==> config.mk <==
export PLATFORM = asap7
export DESIGN_NAME = div_unit_seq_flat
export DESIGN_NICKNAME = d
export VERILOG_FILES = /design/src/rtl/div_unit_seq_pkg.sv /design/src/rtl/div_unit_seq_if.sv /design/src/rtl/div_unit_seq_step.sv /design/src/rtl/div_unit_seq.sv /design/src/flat_wrapper.sv
export SDC_FILE = /design/constraint.sdc
export NUM_CORES = 1
export LEC_CHECK = 0
export ABC_CLOCK_PERIOD_IN_PS = 860
export BUFFER_PORTS_ARGS = -buffer_cell BUFx2_ASAP7_75t_R
export CAP_MARGIN = 30
export CELL_PAD_IN_SITES_DETAIL_PLACEMENT = 0
export CELL_PAD_IN_SITES_GLOBAL_PLACEMENT = 1
export CORE_MARGIN = 1
export CORE_UTILIZATION = 35
export CORNER = WC
export DETAILED_ROUTE_END_ITERATION = 10
export HOLD_SLACK_MARGIN = 8.0
export PLACE_DENSITY_LB_ADDON = 0.2
export SETUP_SLACK_MARGIN = 50.0
export SLEW_MARGIN = 10
export SYNTH_ARGS = -nofsm -noshare
export SYNTH_HDL_FRONTEND = slang
export SYNTH_SLANG_ARGS = --single-unit
export TNS_END_PERCENT = 30
==> constraint.sdc <==
# times in ps, capacitances in fF
create_clock -name clk -period 860 [get_ports clk]
set_input_delay 129 -clock clk [delete_from_list [all_inputs] [get_ports clk]]
set_output_delay 129 -clock clk [all_outputs]
set_load 2 [all_outputs]
==> src/rtl/div_unit_seq_pkg.sv <==
// Shared definitions for the sequential signed divider: default width and FSM encodings.
// The state constants are plain localparams so older datapath code can compare against them.
package div_unit_seq_pkg;

   localparam int DIV_WIDTH = 32;

   localparam logic [1:0] IDLE = 2'd0;
   localparam logic [1:0] RUN  = 2'd1;
   localparam logic [1:0] FIX  = 2'd2;

endpackage

==> src/rtl/div_unit_seq_if.sv <==
// Request/result bundle between ControlUnit (master) and the divider (slave).
interface div_unit_seq_if
   import div_unit_seq_pkg::*;
#(
   parameter int WIDTH = DIV_WIDTH
) ();

   logic             start;
   logic [WIDTH-1:0] dividend;
   logic [WIDTH-1:0] divisor;
   logic             busy;
   logic             done;
   logic             div_zero;
   logic [WIDTH-1:0] div_hi;
   logic [WIDTH-1:0] div_lo;

   modport master (
      output start, dividend, divisor,
      input  busy, done, div_zero, div_hi, div_lo
   );

   modport slave (
      input  start, dividend, divisor,
      output busy, done, div_zero, div_hi, div_lo
   );

endinterface

==> src/rtl/div_unit_seq_step.sv <==
// One restoring-division iteration on unsigned magnitudes, purely combinational.
module div_restoring_step
   import div_unit_seq_pkg::*;
#(
   parameter int WIDTH = DIV_WIDTH
) (
   input  logic [WIDTH-2:0] remLow,
   input  logic [WIDTH-1:0] quo,
   input  logic [WIDTH-1:0] divMag,
   output logic [WIDTH-1:0] remNext,
   output logic [WIDTH-1:0] quoNext
);

   logic [WIDTH-1:0] shifted;
   logic [WIDTH:0]   trial;

   // The partial remainder stays below divMag <= 2^(WIDTH-1), so its MSB is always
   // zero and the shifted value fits in WIDTH bits; bit WIDTH of trial is the borrow.
   assign shifted = {remLow, quo[WIDTH-1]};
   assign trial   = {1'b0, shifted} - {1'b0, divMag};
   assign remNext = trial[WIDTH] ? shifted : trial[WIDTH-1:0];
   assign quoNext = {quo[WIDTH-2:0], ~trial[WIDTH]};

endmodule

==> src/rtl/div_unit_seq.sv <==
// Multicycle MIPS DIV: one restoring step per clock on magnitudes, signs fixed up at the end.
module div_unit_seq
   import div_unit_seq_pkg::*;
#(
   parameter int WIDTH = DIV_WIDTH
) (
   input logic         clk,
   input logic         reset,
   div_unit_seq_if.slave bus
);

   localparam int CNT_W = $clog2(WIDTH);

   logic [1:0]       state;
   logic [CNT_W-1:0] cnt;
   logic [WIDTH-1:0] rem;
   logic [WIDTH-1:0] quo;
   logic [WIDTH-1:0] divMag;
   logic             signQ;
   logic             signR;
   logic             doneQ;
   logic             divZeroQ;
   logic [WIDTH-1:0] divHiQ;
   logic [WIDTH-1:0] divLoQ;

   logic [WIDTH-1:0] dividendMag;
   logic [WIDTH-1:0] divisorMag;
   logic [WIDTH-1:0] remNext;
   logic [WIDTH-1:0] quoNext;

   // Two's-complement negate of INT_MIN yields 2^(WIDTH-1), the exact unsigned magnitude.
   assign dividendMag = bus.dividend[WIDTH-1] ? -bus.dividend : bus.dividend;
   assign divisorMag  = bus.divisor[WIDTH-1]  ? -bus.divisor  : bus.divisor;

   div_restoring_step #(.WIDTH(WIDTH)) uStep (
      .remLow  (rem[WIDTH-2:0]),
      .quo     (quo),
      .divMag  (divMag),
      .remNext (remNext),
      .quoNext (quoNext)
   );

   // NOTE: every register, datapath included, is cleared by reset so an aborted
   // divide leaves no stale operands or result behind.
   always_ff @(posedge clk or negedge reset) begin
      if (!reset) begin
         state    <= IDLE;
         cnt      <= '0;
         rem      <= '0;
         quo      <= '0;
         divMag   <= '0;
         signQ    <= 1'b0;
         signR    <= 1'b0;
         doneQ    <= 1'b0;
         divZeroQ <= 1'b0;
         divHiQ   <= '0;
         divLoQ   <= '0;
      end else begin
         doneQ <= 1'b0;
         case (state)
            IDLE: begin
               if (bus.start) begin
                  if (bus.divisor == '0) begin
                     doneQ    <= 1'b1;
                     divZeroQ <= 1'b1;
                  end else begin
                     divZeroQ <= 1'b0;
                     signQ    <= bus.dividend[WIDTH-1] ^ bus.divisor[WIDTH-1];
                     signR    <= bus.dividend[WIDTH-1];
                     quo      <= dividendMag;
                     divMag   <= divisorMag;
                     rem      <= '0;
                     cnt      <= CNT_W'(WIDTH - 1);
                     state    <= RUN;
                  end
               end
            end
            RUN: begin
               rem <= remNext;
               quo <= quoNext;
               if (cnt == '0) state <= FIX;
               else           cnt   <= cnt - CNT_W'(1);
            end
            FIX: begin
               divLoQ <= signQ ? -quo : quo;
               divHiQ <= signR ? -rem : rem;
               doneQ  <= 1'b1;
               state  <= IDLE;
            end
            default: state <= IDLE;
         endcase
      end
   end

   assign bus.busy     = (state != IDLE);
   assign bus.done     = doneQ;
   assign bus.div_zero = divZeroQ;
   assign bus.div_hi   = divHiQ;
   assign bus.div_lo   = divLoQ;

endmodule

==> src/flat_wrapper.sv <==
// flat-port wrapper written by rule: the top's interface ports become plain ports
module div_unit_seq_flat import div_unit_seq_pkg::*;
#(
   parameter int WIDTH = DIV_WIDTH
)
  (clk, reset, bus_start, bus_dividend, bus_divisor, bus_busy, bus_done, bus_div_zero, bus_div_hi, bus_div_lo);
  div_unit_seq_if #(.WIDTH(WIDTH)) bus_i ();
  input logic clk;
  input logic reset;
  input wire logic [$bits(bus_i.start)-1:0] bus_start;
  input wire logic [$bits(bus_i.dividend)-1:0] bus_dividend;
  input wire logic [$bits(bus_i.divisor)-1:0] bus_divisor;
  output wire logic [$bits(bus_i.busy)-1:0] bus_busy;
  output wire logic [$bits(bus_i.done)-1:0] bus_done;
  output wire logic [$bits(bus_i.div_zero)-1:0] bus_div_zero;
  output wire logic [$bits(bus_i.div_hi)-1:0] bus_div_hi;
  output wire logic [$bits(bus_i.div_lo)-1:0] bus_div_lo;
  assign bus_i.start = bus_start;
  assign bus_i.dividend = bus_dividend;
  assign bus_i.divisor = bus_divisor;
  assign bus_busy = bus_i.busy;
  assign bus_done = bus_i.done;
  assign bus_div_zero = bus_i.div_zero;
  assign bus_div_hi = bus_i.div_hi;
  assign bus_div_lo = bus_i.div_lo;
  div_unit_seq #(.WIDTH(WIDTH)) u_core (.clk(clk), .reset(reset), .bus(bus_i));
endmodule
==> results of run 1 <==
-- path summary, 6_finish.rpt --
path                                           start                                 to  slack, ps  depth (start not counted)
setup / recovery                      bus_divisor[3]          u_core.quo[0]$_DFFE_PN0P_        120                          9
hold / removal                                 reset   u_core.bus.div_hi[8]$_DFFE_PN0P_         20                          1
setup reg to reg           u_core.rem[4]$_DFFE_PN0P_  u_core.bus.div_hi[28]$_DFFE_PN0P_        127                          9
hold reg to reg            u_core.cnt[4]$_DFFE_PN0P_          u_core.cnt[4]$_DFFE_PN0P_         83                          1
max in group asynchronous                      reset  u_core.bus.div_lo[29]$_DFFE_PN0P_        594                          2
min in group clk                     bus_divisor[30]      u_core.divMag[31]$_DFFE_PN0P_         65                          3
-- synthesized netlist by cell type, types with 10 or more instances --
| library cell | instances | area share |
|---|---|---|
| AND4x1 | 25 | 0.013 |
| AND5x1 | 13 | 0.0077 |
| AND2x2 | 104 | 0.046 |
| OR4x1 | 10 | 0.0052 |
| NAND2x1 | 91 | 0.040 |
| AO22x1 | 10 | 0.0067 |
| XNOR2x2 | 133 | 0.11 |
| BUFx2 | 102 | 0.038 |
| NOR2x1 | 14 | 0.0062 |
| MAJx2 | 14 | 0.0093 |
| AND3x1 | 57 | 0.025 |
| AO221x1 | 12 | 0.0089 |
| AO21x1 | 179 | 0.080 |
| AO32x1 | 34 | 0.020 |
| OR2x2 | 16 | 0.0071 |
| OA211x2 | 36 | 0.021 |
| DFFASRHQNx1 | 171 | 0.33 |
| OAI21x1 | 29 | 0.017 |
| XOR2x2 | 40 | 0.033 |
| AOI21x1 | 37 | 0.022 |
| INVx1 | 137 | 0.030 |
| OR3x1 | 64 | 0.028 |
| OA21x2 | 104 | 0.054 |
-- sequential cells by signal (all words and copies together) (netlist names) --
name                 flops
u_core.bus.div_lo       32
u_core.signR             1
u_core.state             2
u_core.signQ             1
u_core.divMag           32
u_core.bus.done          1
u_core.quo              32
u_core.rem              32
u_core.cnt               5
u_core.bus.div_hi       32
u_core.bus.div_zero      1
-- power breakdown --
part           switching, mW  total [mW]  internal, mW
Clock                 0.0875       0.203         0.115
Combinational          0.453        1.01         0.561
Sequential             0.102       0.374         0.271
-- logic make-up (layout without fill, tap and decap cells) --
family / count (synthesis) / after routing
AO/OA/AOI/OAI: 465 / 465
AND/OR/NAND/NOR: 416 / 416
other: 1 / 171
flip-flops: 171 / 171
buffers and inverters: 244 / 340
adder cells (fa/ha/maj): 15 / 15
XOR/XNOR: 173 / 173
-- cell type report --
type	instances	share of cell area
Timing Repair Buffer	171	0.0596
Tie cell	171	0.0337
Clock inverter	14	0.00899
Tap cell	174	0.0228
Sequential cell	171	0.292
Multi-Input combinational cell	1069	0.532
Inverter	137	0.0270
Clock buffer	18	0.0247
-- layer usage --
| layer | up-vias | routed length [um] | GRT usage | share of wire |
|---|---|---|---|---|
| M1 | 5474 | - | - | - |
| M2 | 8469 | 2200 | 0.228 | 0.44 |
| M3 | 648 | 2320 | 0.170 | 0.47 |
| M4 | 110 | 342 | 0.0265 | 0.069 |
| M5 | 2 | 114 | 0.0215 | 0.023 |
| M6 | 0 | 3 | 0 | 0.00060 |
| M7 | - | 0 | 0 | 0 |
==> flow_summary.toml, run 1 <==
[layout]
nNetsFinal = 1806
multi_input_area_um2 = 118
design_area_um2 = 222
n_fill_cell = 2846
regArea_um2 = 64.8
final_common_cell = "AO21x1"
syn2layout_area_growth_pct = 12.9
n_antenna_cell = 0
drive_gt1_frac = 0.385
final_cells = 1925
final_util = 0.400
layout_common_cells = "AO21x1 (179), DFFASRHQNx1 (171), TIEHIx1 (171)"

[drt]
postRouteAntennaNets = 0
dr.pass1.iters = 4
wl_mm = 4.97
avgRoutedWirePerCell_um = 2.58
initialDrtViolationCount = 347
vias = 14703
viasPerCell = 7.64
drc_errors = 0

[placement]
post-place-ws_ps = 13.7
dp_cells = 1893
dp_hpwl_mm = 3.73
io_buffers = 133
gp_congestion = 0.571
dpl_cell_area_um2 = 215

[floorplanning]
die_h_um = 25.7
die_w_um = 25.7
start_util = 0.354
dieArea_um2 = 661
core_region_area_um2 = 556
rows = 87
io_pins = 134

[sta]
skew_ps = 9.86
hold_viol = 0
worst_pin_slew_ps = 269
maxSlewViolCount = 0
grt_setup_unrepaired = "no"
setup_tns_ps = 0
worst_slack_ps = 120
max-slew-margin-rel = 0.159
fmax_mhz = 1350
timing.final.crit_period_ps = 740
period_share = 0.861
timing.hold.ws_ps = 19.7
setup_viol = 0

[setup_path]
path_common_cell = "OR5x2"
worstSetupPathType = "in -> reg"
path_buf_inv = 1
critical-path-top-delay-family = "simple AND/OR/NAND/NOR gates"
cp_slowest_cell = "OR5x2"
worst_ep_required_time_ps = 933
cp_max_fo = 32
end_kind = "flop"
arrival_ps = 813
critical_path.max_stage_delay_ps = 104
crit_chain = "BUFx2 > OR5x2 > OR5x2 > OR5x2 > OR5x1 > AND2x2 > OA21x2 > OA211x2 > AOI21x1"
critPathLaunchType = "input port"

[power_and_ir_drop]
ir_drop_uv = 2190
p_leak_nw = 2270
power.density_nw_per_um2 = 7160
p_total_mw = 1.59

[synth]
synth_ff_type = "DFFASRHQNx1"
syn_avg_cell_area_um2 = 0.133
synthAdderAreaFrac = 0.0104
netlist_area_um2 = 197
synth_warnings = 1
postSynthCellCount = 1485
synth-seq-cells = 171
synth_cell_types = 41
ys_seq_area_frac = 0.329
synthArstFlopShare = 1.00
synth-xor-area-share = 0.141
synth_compound_area_frac = 0.254
synth_comb_area_leader = "compound AO/OA/AOI/OAI gates"
synth-simple-area-share = 0.195

[global_routing]
grt.total_usage = 0.0910
grt_overflow = 0
grt_max_degree = 73
grt_pass1_wl_mm = 7.49
first_global_vias = 13032

[cts]
clk_path_buf_depth = 2
cts_resized = 0
path_clk_slew_ps = 21
htree_levels = 4
cts_setup_buffers = 0
cts_made_buffers = 17
holdBufCountCts = 0
clock_latency_ps = 121
cts.sinks = 171
tritoncts = "built"
cts-root-buf = "BUFx8"

[flow_run]
maxCapViolCount = 0

[status]
outcome = "completed"

[min_path]
hold_path_class = "in -> async"
Note: power is estimated with default switching activity, not from simulation.
==> run 2, diff against run 1 <==
MAX_ROUTING_LAYER = M5   (was unset)
==> run 2 against run 1 <==
Net effect:
- power up 0.16%
- register-to-register slack about the same
- clock skew up 5.2 ps
- die area unchanged
- maximum frequency up 0.38%
- largest cell class unchanged
- largest power group unchanged
==> flow_summary.toml, run 2 (synthesized netlist as in run 1, its figures left out) <==
[sta]
worst_pin_slew_ps = 276
skew_ps = 15.0
setup_viol = 0
maxSlewViolCount = 0
timing.hold.ws_ps = 17.5
max-slew-margin-rel = 0.138
timing.final.crit_period_ps = 737
fmax_mhz = 1360
setup_tns_ps = 0
hold_viol = 0
period_share = 0.857
grt_setup_unrepaired = "no"

[flow_run]
maxCapViolCount = 0

[drt]
dr.pass1.iters = 4
postRouteAntennaNets = 0
viasPerCell = 7.67
avgRoutedWirePerCell_um = 2.57
vias = 14764
drc_errors = 0
wl_mm = 4.95
initialDrtViolationCount = 445

[setup_path]
critPathLaunchType = "input port"
worst_ep_required_time_ps = 933
arrival_ps = 810
cp_max_fo = 32
worstSetupPathType = "in -> reg"
end_kind = "flop"

[placement]
dp_hpwl_mm = 3.73
gp_congestion = 0.629
io_buffers = 133

[global_routing]
grt_max_degree = 73
grt_overflow = 0
grt_pass1_wl_mm = 7.43
grt.total_usage = 0.118
first_global_vias = 12840

[layout]
n_antenna_cell = 0
final_common_cell = "AO21x1"
drive_gt1_frac = 0.385
nNetsFinal = 1806
syn2layout_area_growth_pct = 12.8
layout_common_cells = "AO21x1 (179), DFFASRHQNx1 (171), TIEHIx1 (171)"

[cts]
path_clk_slew_ps = 21
cts.sinks = 171
cts_setup_buffers = 0
holdBufCountCts = 0
htree_levels = 4
cts-root-buf = "BUFx8"
clock_latency_ps = 125
clk_path_buf_depth = 2
cts_resized = 0
tritoncts = "built"
cts_made_buffers = 17

[status]
outcome = "completed"

[floorplanning]
core_region_area_um2 = 556
die_w_um = 25.7
die_h_um = 25.7
start_util = 0.354
io_pins = 134
rows = 87
dieArea_um2 = 661

[power_and_ir_drop]
ir_drop_uv = 2080
p_leak_nw = 2270
power.density_nw_per_um2 = 7170

[min_path]
hold_path_class = "in -> async"
run 2: cell count changes in the layout (fill, tap and decap cells not counted), sizes merged:
| cell | previous run | this run |
|---|---|---|
| BUF | 189 | 190 |
| CKINVDC | 3 | 2 |
run 2: path summary, 6_finish.rpt:
kind	depth (start not counted)	slack [ps]	end	startpoint
max	9	123	u_core.quo[0]$_DFFE_PN0P_	bus_divisor[3]
min	1	17	u_core.bus.div_hi[8]$_DFFE_PN0P_	reset
max reg2reg	9	126	u_core.bus.div_hi[28]$_DFFE_PN0P_	u_core.rem[4]$_DFFE_PN0P_
min reg2reg	1	81	u_core.cnt[4]$_DFFE_PN0P_	u_core.cnt[4]$_DFFE_PN0P_
max in group asynchronous	2	592	u_core.bus.div_lo[29]$_DFFE_PN0P_	reset
min in group clk	3	64	u_core.divMag[31]$_DFFE_PN0P_	bus_divisor[30]
run 2: critical path, stage by stage:
cell and delay, ps:
BUFx2 31, OR5x2 89, OR5x2 102, OR5x2 106, OR5x1 88, AND2x2 42, OA21x2 86, OA211x2 100
AOI21x1 20
run 2: final cells by class:
type,instances,area (um2)
inverters,137,5.99
clock inverters,13,1.71
clock buffers,19,5.72
fillers,2875,333
well taps,174,5.07
tie cells,171,7.48
multi-input cells,1069,118
flip-flops and latches,171,64.8
repair buffers,171,13.2
run 2: power by group:
group	total, mW	switching (mW)	internal, mW
logic	1.01	0.452	0.561
clock network	0.207	0.0872	0.119
registers	0.373	0.102	0.271
run 2: per-layer routing:
metal	GRT usage	wire, um	vias up
M5	0.0198	102	0
M2	0.231	2240	8586
M7	-	0	-
M3	0.169	2310	605
M6	-	0	0
M1	-	-	5474
M4	0.0236	299	99
run 2: through the flow:
stage | instance area (um2) | setup slack [ps] | power [mW] | cells | util
2_1_floorplan | 204 | 77.1 | 1.29 | 1655 | -
4_1_cts | 222 | 131 | 1.60 | 1925 | 0.400
3_5_place_dp | 215 | 13.8 | 1.39 | 1893 | 0.387
6_report | 222 | 123 | 1.59 | 1925 | 0.400
3_3_place_gp | 215 | 14.7 | 1.38 | 1893 | 0.387
5_1_grt | 222 | 108 | 1.66 | 1925 | 0.400
==> run 3, diff against run 2 <==
RECOVER_POWER = 25   (was unset)
SLEW_MARGIN = 20   (was 10)
==> run 3 against run 2 <==
Net effect:
- largest power group unchanged
- clock skew increased by 0.77 ps
- final area increased by 0.22%
- power increased by 0.23%
- flip-flop and latch count unchanged
- routed wire length about the same
- first-iteration DRC count decreased by 6.1%
- utilization increased by 0.089 points
- global-route usage unchanged
- maximum frequency about the same
- via count decreased by 0.45%
- the run now ends with max-slew violations unresolved
- combinational power about the same
==> flow_summary.toml, run 3 (synthesized netlist as in run 1, its figures left out) <==
[drt]
vias = 14697
dr.pass1.iters = 5
initialDrtViolationCount = 418
postRouteAntennaNets = 0
wl_mm = 4.95
avgRoutedWirePerCell_um = 2.57
drc_errors = 0
viasPerCell = 7.62

[placement]
dp_cells = 1893
gp_congestion = 0.629
post-place-ws_ps = 13.8
io_buffers = 133
dp_hpwl_mm = 3.73

[setup_path]
regToRegSetupSlack_ps = 126
critical_path.max_stage_delay_ps = 106
cp_max_fo = 32
arrival_ps = 810
path_common_cell = "OR5x2"
critical-path-top-delay-family = "simple AND/OR/NAND/NOR gates"
worst_ep_required_time_ps = 932
worstSetupPathType = "in -> reg"
reg2regPathDepth = 9
cp_slowest_cell = "OR5x2"
end_kind = "flop"
reg2reg_to = "u_core.bus.div_hi[28]$_DFFE_PN0P_"
crit_chain = "BUFx2 > OR5x2 > OR5x2 > OR5x2 > OR5x1 > AND2x2 > OA21x2 > OA211x2 > AOI21x1"
path_buf_inv = 1
critPathLaunchType = "input port"
crit_cells = 9
regToRegStartpoint = "u_core.rem[4]$_DFFE_PN0P_"

[min_path]
hp-start = "bus_divisor[30]"
hold_path_depth = 3
hold_path_class = "in -> reg"
holdPathEnd = "u_core.divMag[31]$_DFFE_PN0P_"

[cts]
cts_setup_buffers = 0
holdBufCountCts = 0
cts_resized = 0
path_clk_slew_ps = 20
cts_made_buffers = 17
clock_latency_ps = 125
htree_levels = 4
cts.sinks = 171
tritoncts = "built"
cts-root-buf = "BUFx8"
clk_path_buf_depth = 2

[status]
failed_checks = "max-slew violations"
outcome = "finished with violations"

[sta]
setup_tns_ps = 0
skew_ps = 15.8
hold_viol = 0
worst_pin_slew_ps = 518
worst_slack_ps = 122
setup_viol = 0
grt_setup_unrepaired = "no"
fmax_mhz = 1360
timing.hold.ws_ps = 63.7
max-slew-margin-rel = -0.618
maxSlewViolCount = 73
timing.final.crit_period_ps = 738
period_share = 0.858

[power_and_ir_drop]
switching_power_mw = 0.641
power.density_nw_per_um2 = 7170
swShare = 0.401
ir_drop_uv = 1960
combPwrFrac = 0.637
p_leak_nw = 2290
internal_power_mw = 0.954
pwr-share-clk = 0.129
p_seq_frac = 0.234

[global_routing]
grt_pass1_wl_mm = 7.43
grt.total_usage = 0.118
grt_max_degree = 73
grt_overflow = 0
first_global_vias = 12840

[floorplanning]
dieArea_um2 = 661
die_w_um = 25.7
rows = 87
io_pins = 134
core_region_area_um2 = 556
start_util = 0.354
die_h_um = 25.7

[layout]
nNetsFinal = 1810
syn2layout_area_growth_pct = 13.1
final_cells = 1929
n_antenna_cell = 0
layout_common_cells = "AO21x1 (179), DFFASRHQNx1 (171), TIEHIx1 (171)"
final_common_cell = "AO21x1"
drive_gt1_frac = 0.387

[flow_run]
maxCapViolCount = 0
## run 3: cell types whose count changed in the layout (fill, tap and decap cells not counted), sizes merged
cell	delta
BUF	+4
## run 3: layout make-up
type | instances | area (um2)
Multi-Input combinational cell | 1069 | 118
Clock buffer | 19 | 5.72
Clock inverter | 13 | 1.71
Tie cell | 171 | 7.48
Sequential cell | 171 | 64.8
Tap cell | 174 | 5.07
Timing Repair Buffer | 175 | 13.7
Fill cell | 2876 | 333
Inverter | 137 | 5.99
## run 3: worst min-delay path: stages
cell	delay [ps]
BUFx2	25
OR5x2	37
OAI21x1	13
## run 3: per-layer routing
layer,share of wire,wire length [um],vias up,global-route usage
M3,0.47,2300,629,0.169
M1,-,-,5482,-
M7,0,0,-,-
M5,0.021,104,0,0.0198
M2,0.45,2230,8477,0.231
M4,0.062,307,109,0.0236
M6,0,0,0,-
## run 3: how the worst max path moves through the flow
stage | startpoint | endpoint
after floorplan | bus_divisor[4] | u_core.divMag[27]$_DFFE_PN0P_
after global placement | bus_divisor[3] | u_core.quo[0]$_DFFE_PN0P_
after detailed placement | bus_divisor[3] | u_core.quo[0]$_DFFE_PN0P_
after CTS | u_core.rem[4]$_DFFE_PN0P_ | u_core.bus.div_hi[28]$_DFFE_PN0P_
after global routing | bus_divisor[3] | u_core.quo[0]$_DFFE_PN0P_
final | bus_divisor[3] | u_core.quo[0]$_DFFE_PN0P_
## run 3: stage by stage
| stage | util | cell area, um2 | power, mW |
|---|---|---|---|
| 3_3_place_gp | 0.387 | 215 | 1.38 |
| 4_1_cts | 0.400 | 222 | 1.60 |
| 5_1_grt | 0.401 | 223 | 1.67 |
| 3_5_place_dp | 0.387 | 215 | 1.39 |
| 6_report | 0.401 | 223 | 1.60 |
| 2_1_floorplan | - | 204 | 1.29 |
## run 3: power groups by stage
stage	sequential (mW)	clock, mW	combinational (mW)
after floorplan	0.344	0	0.951
after global placement	0.376	0	1.01
after detailed placement	0.377	0	1.01
after CTS	0.373	0.210	1.01
after global routing	0.381	0.217	1.07
final	0.373	0.207	1.02
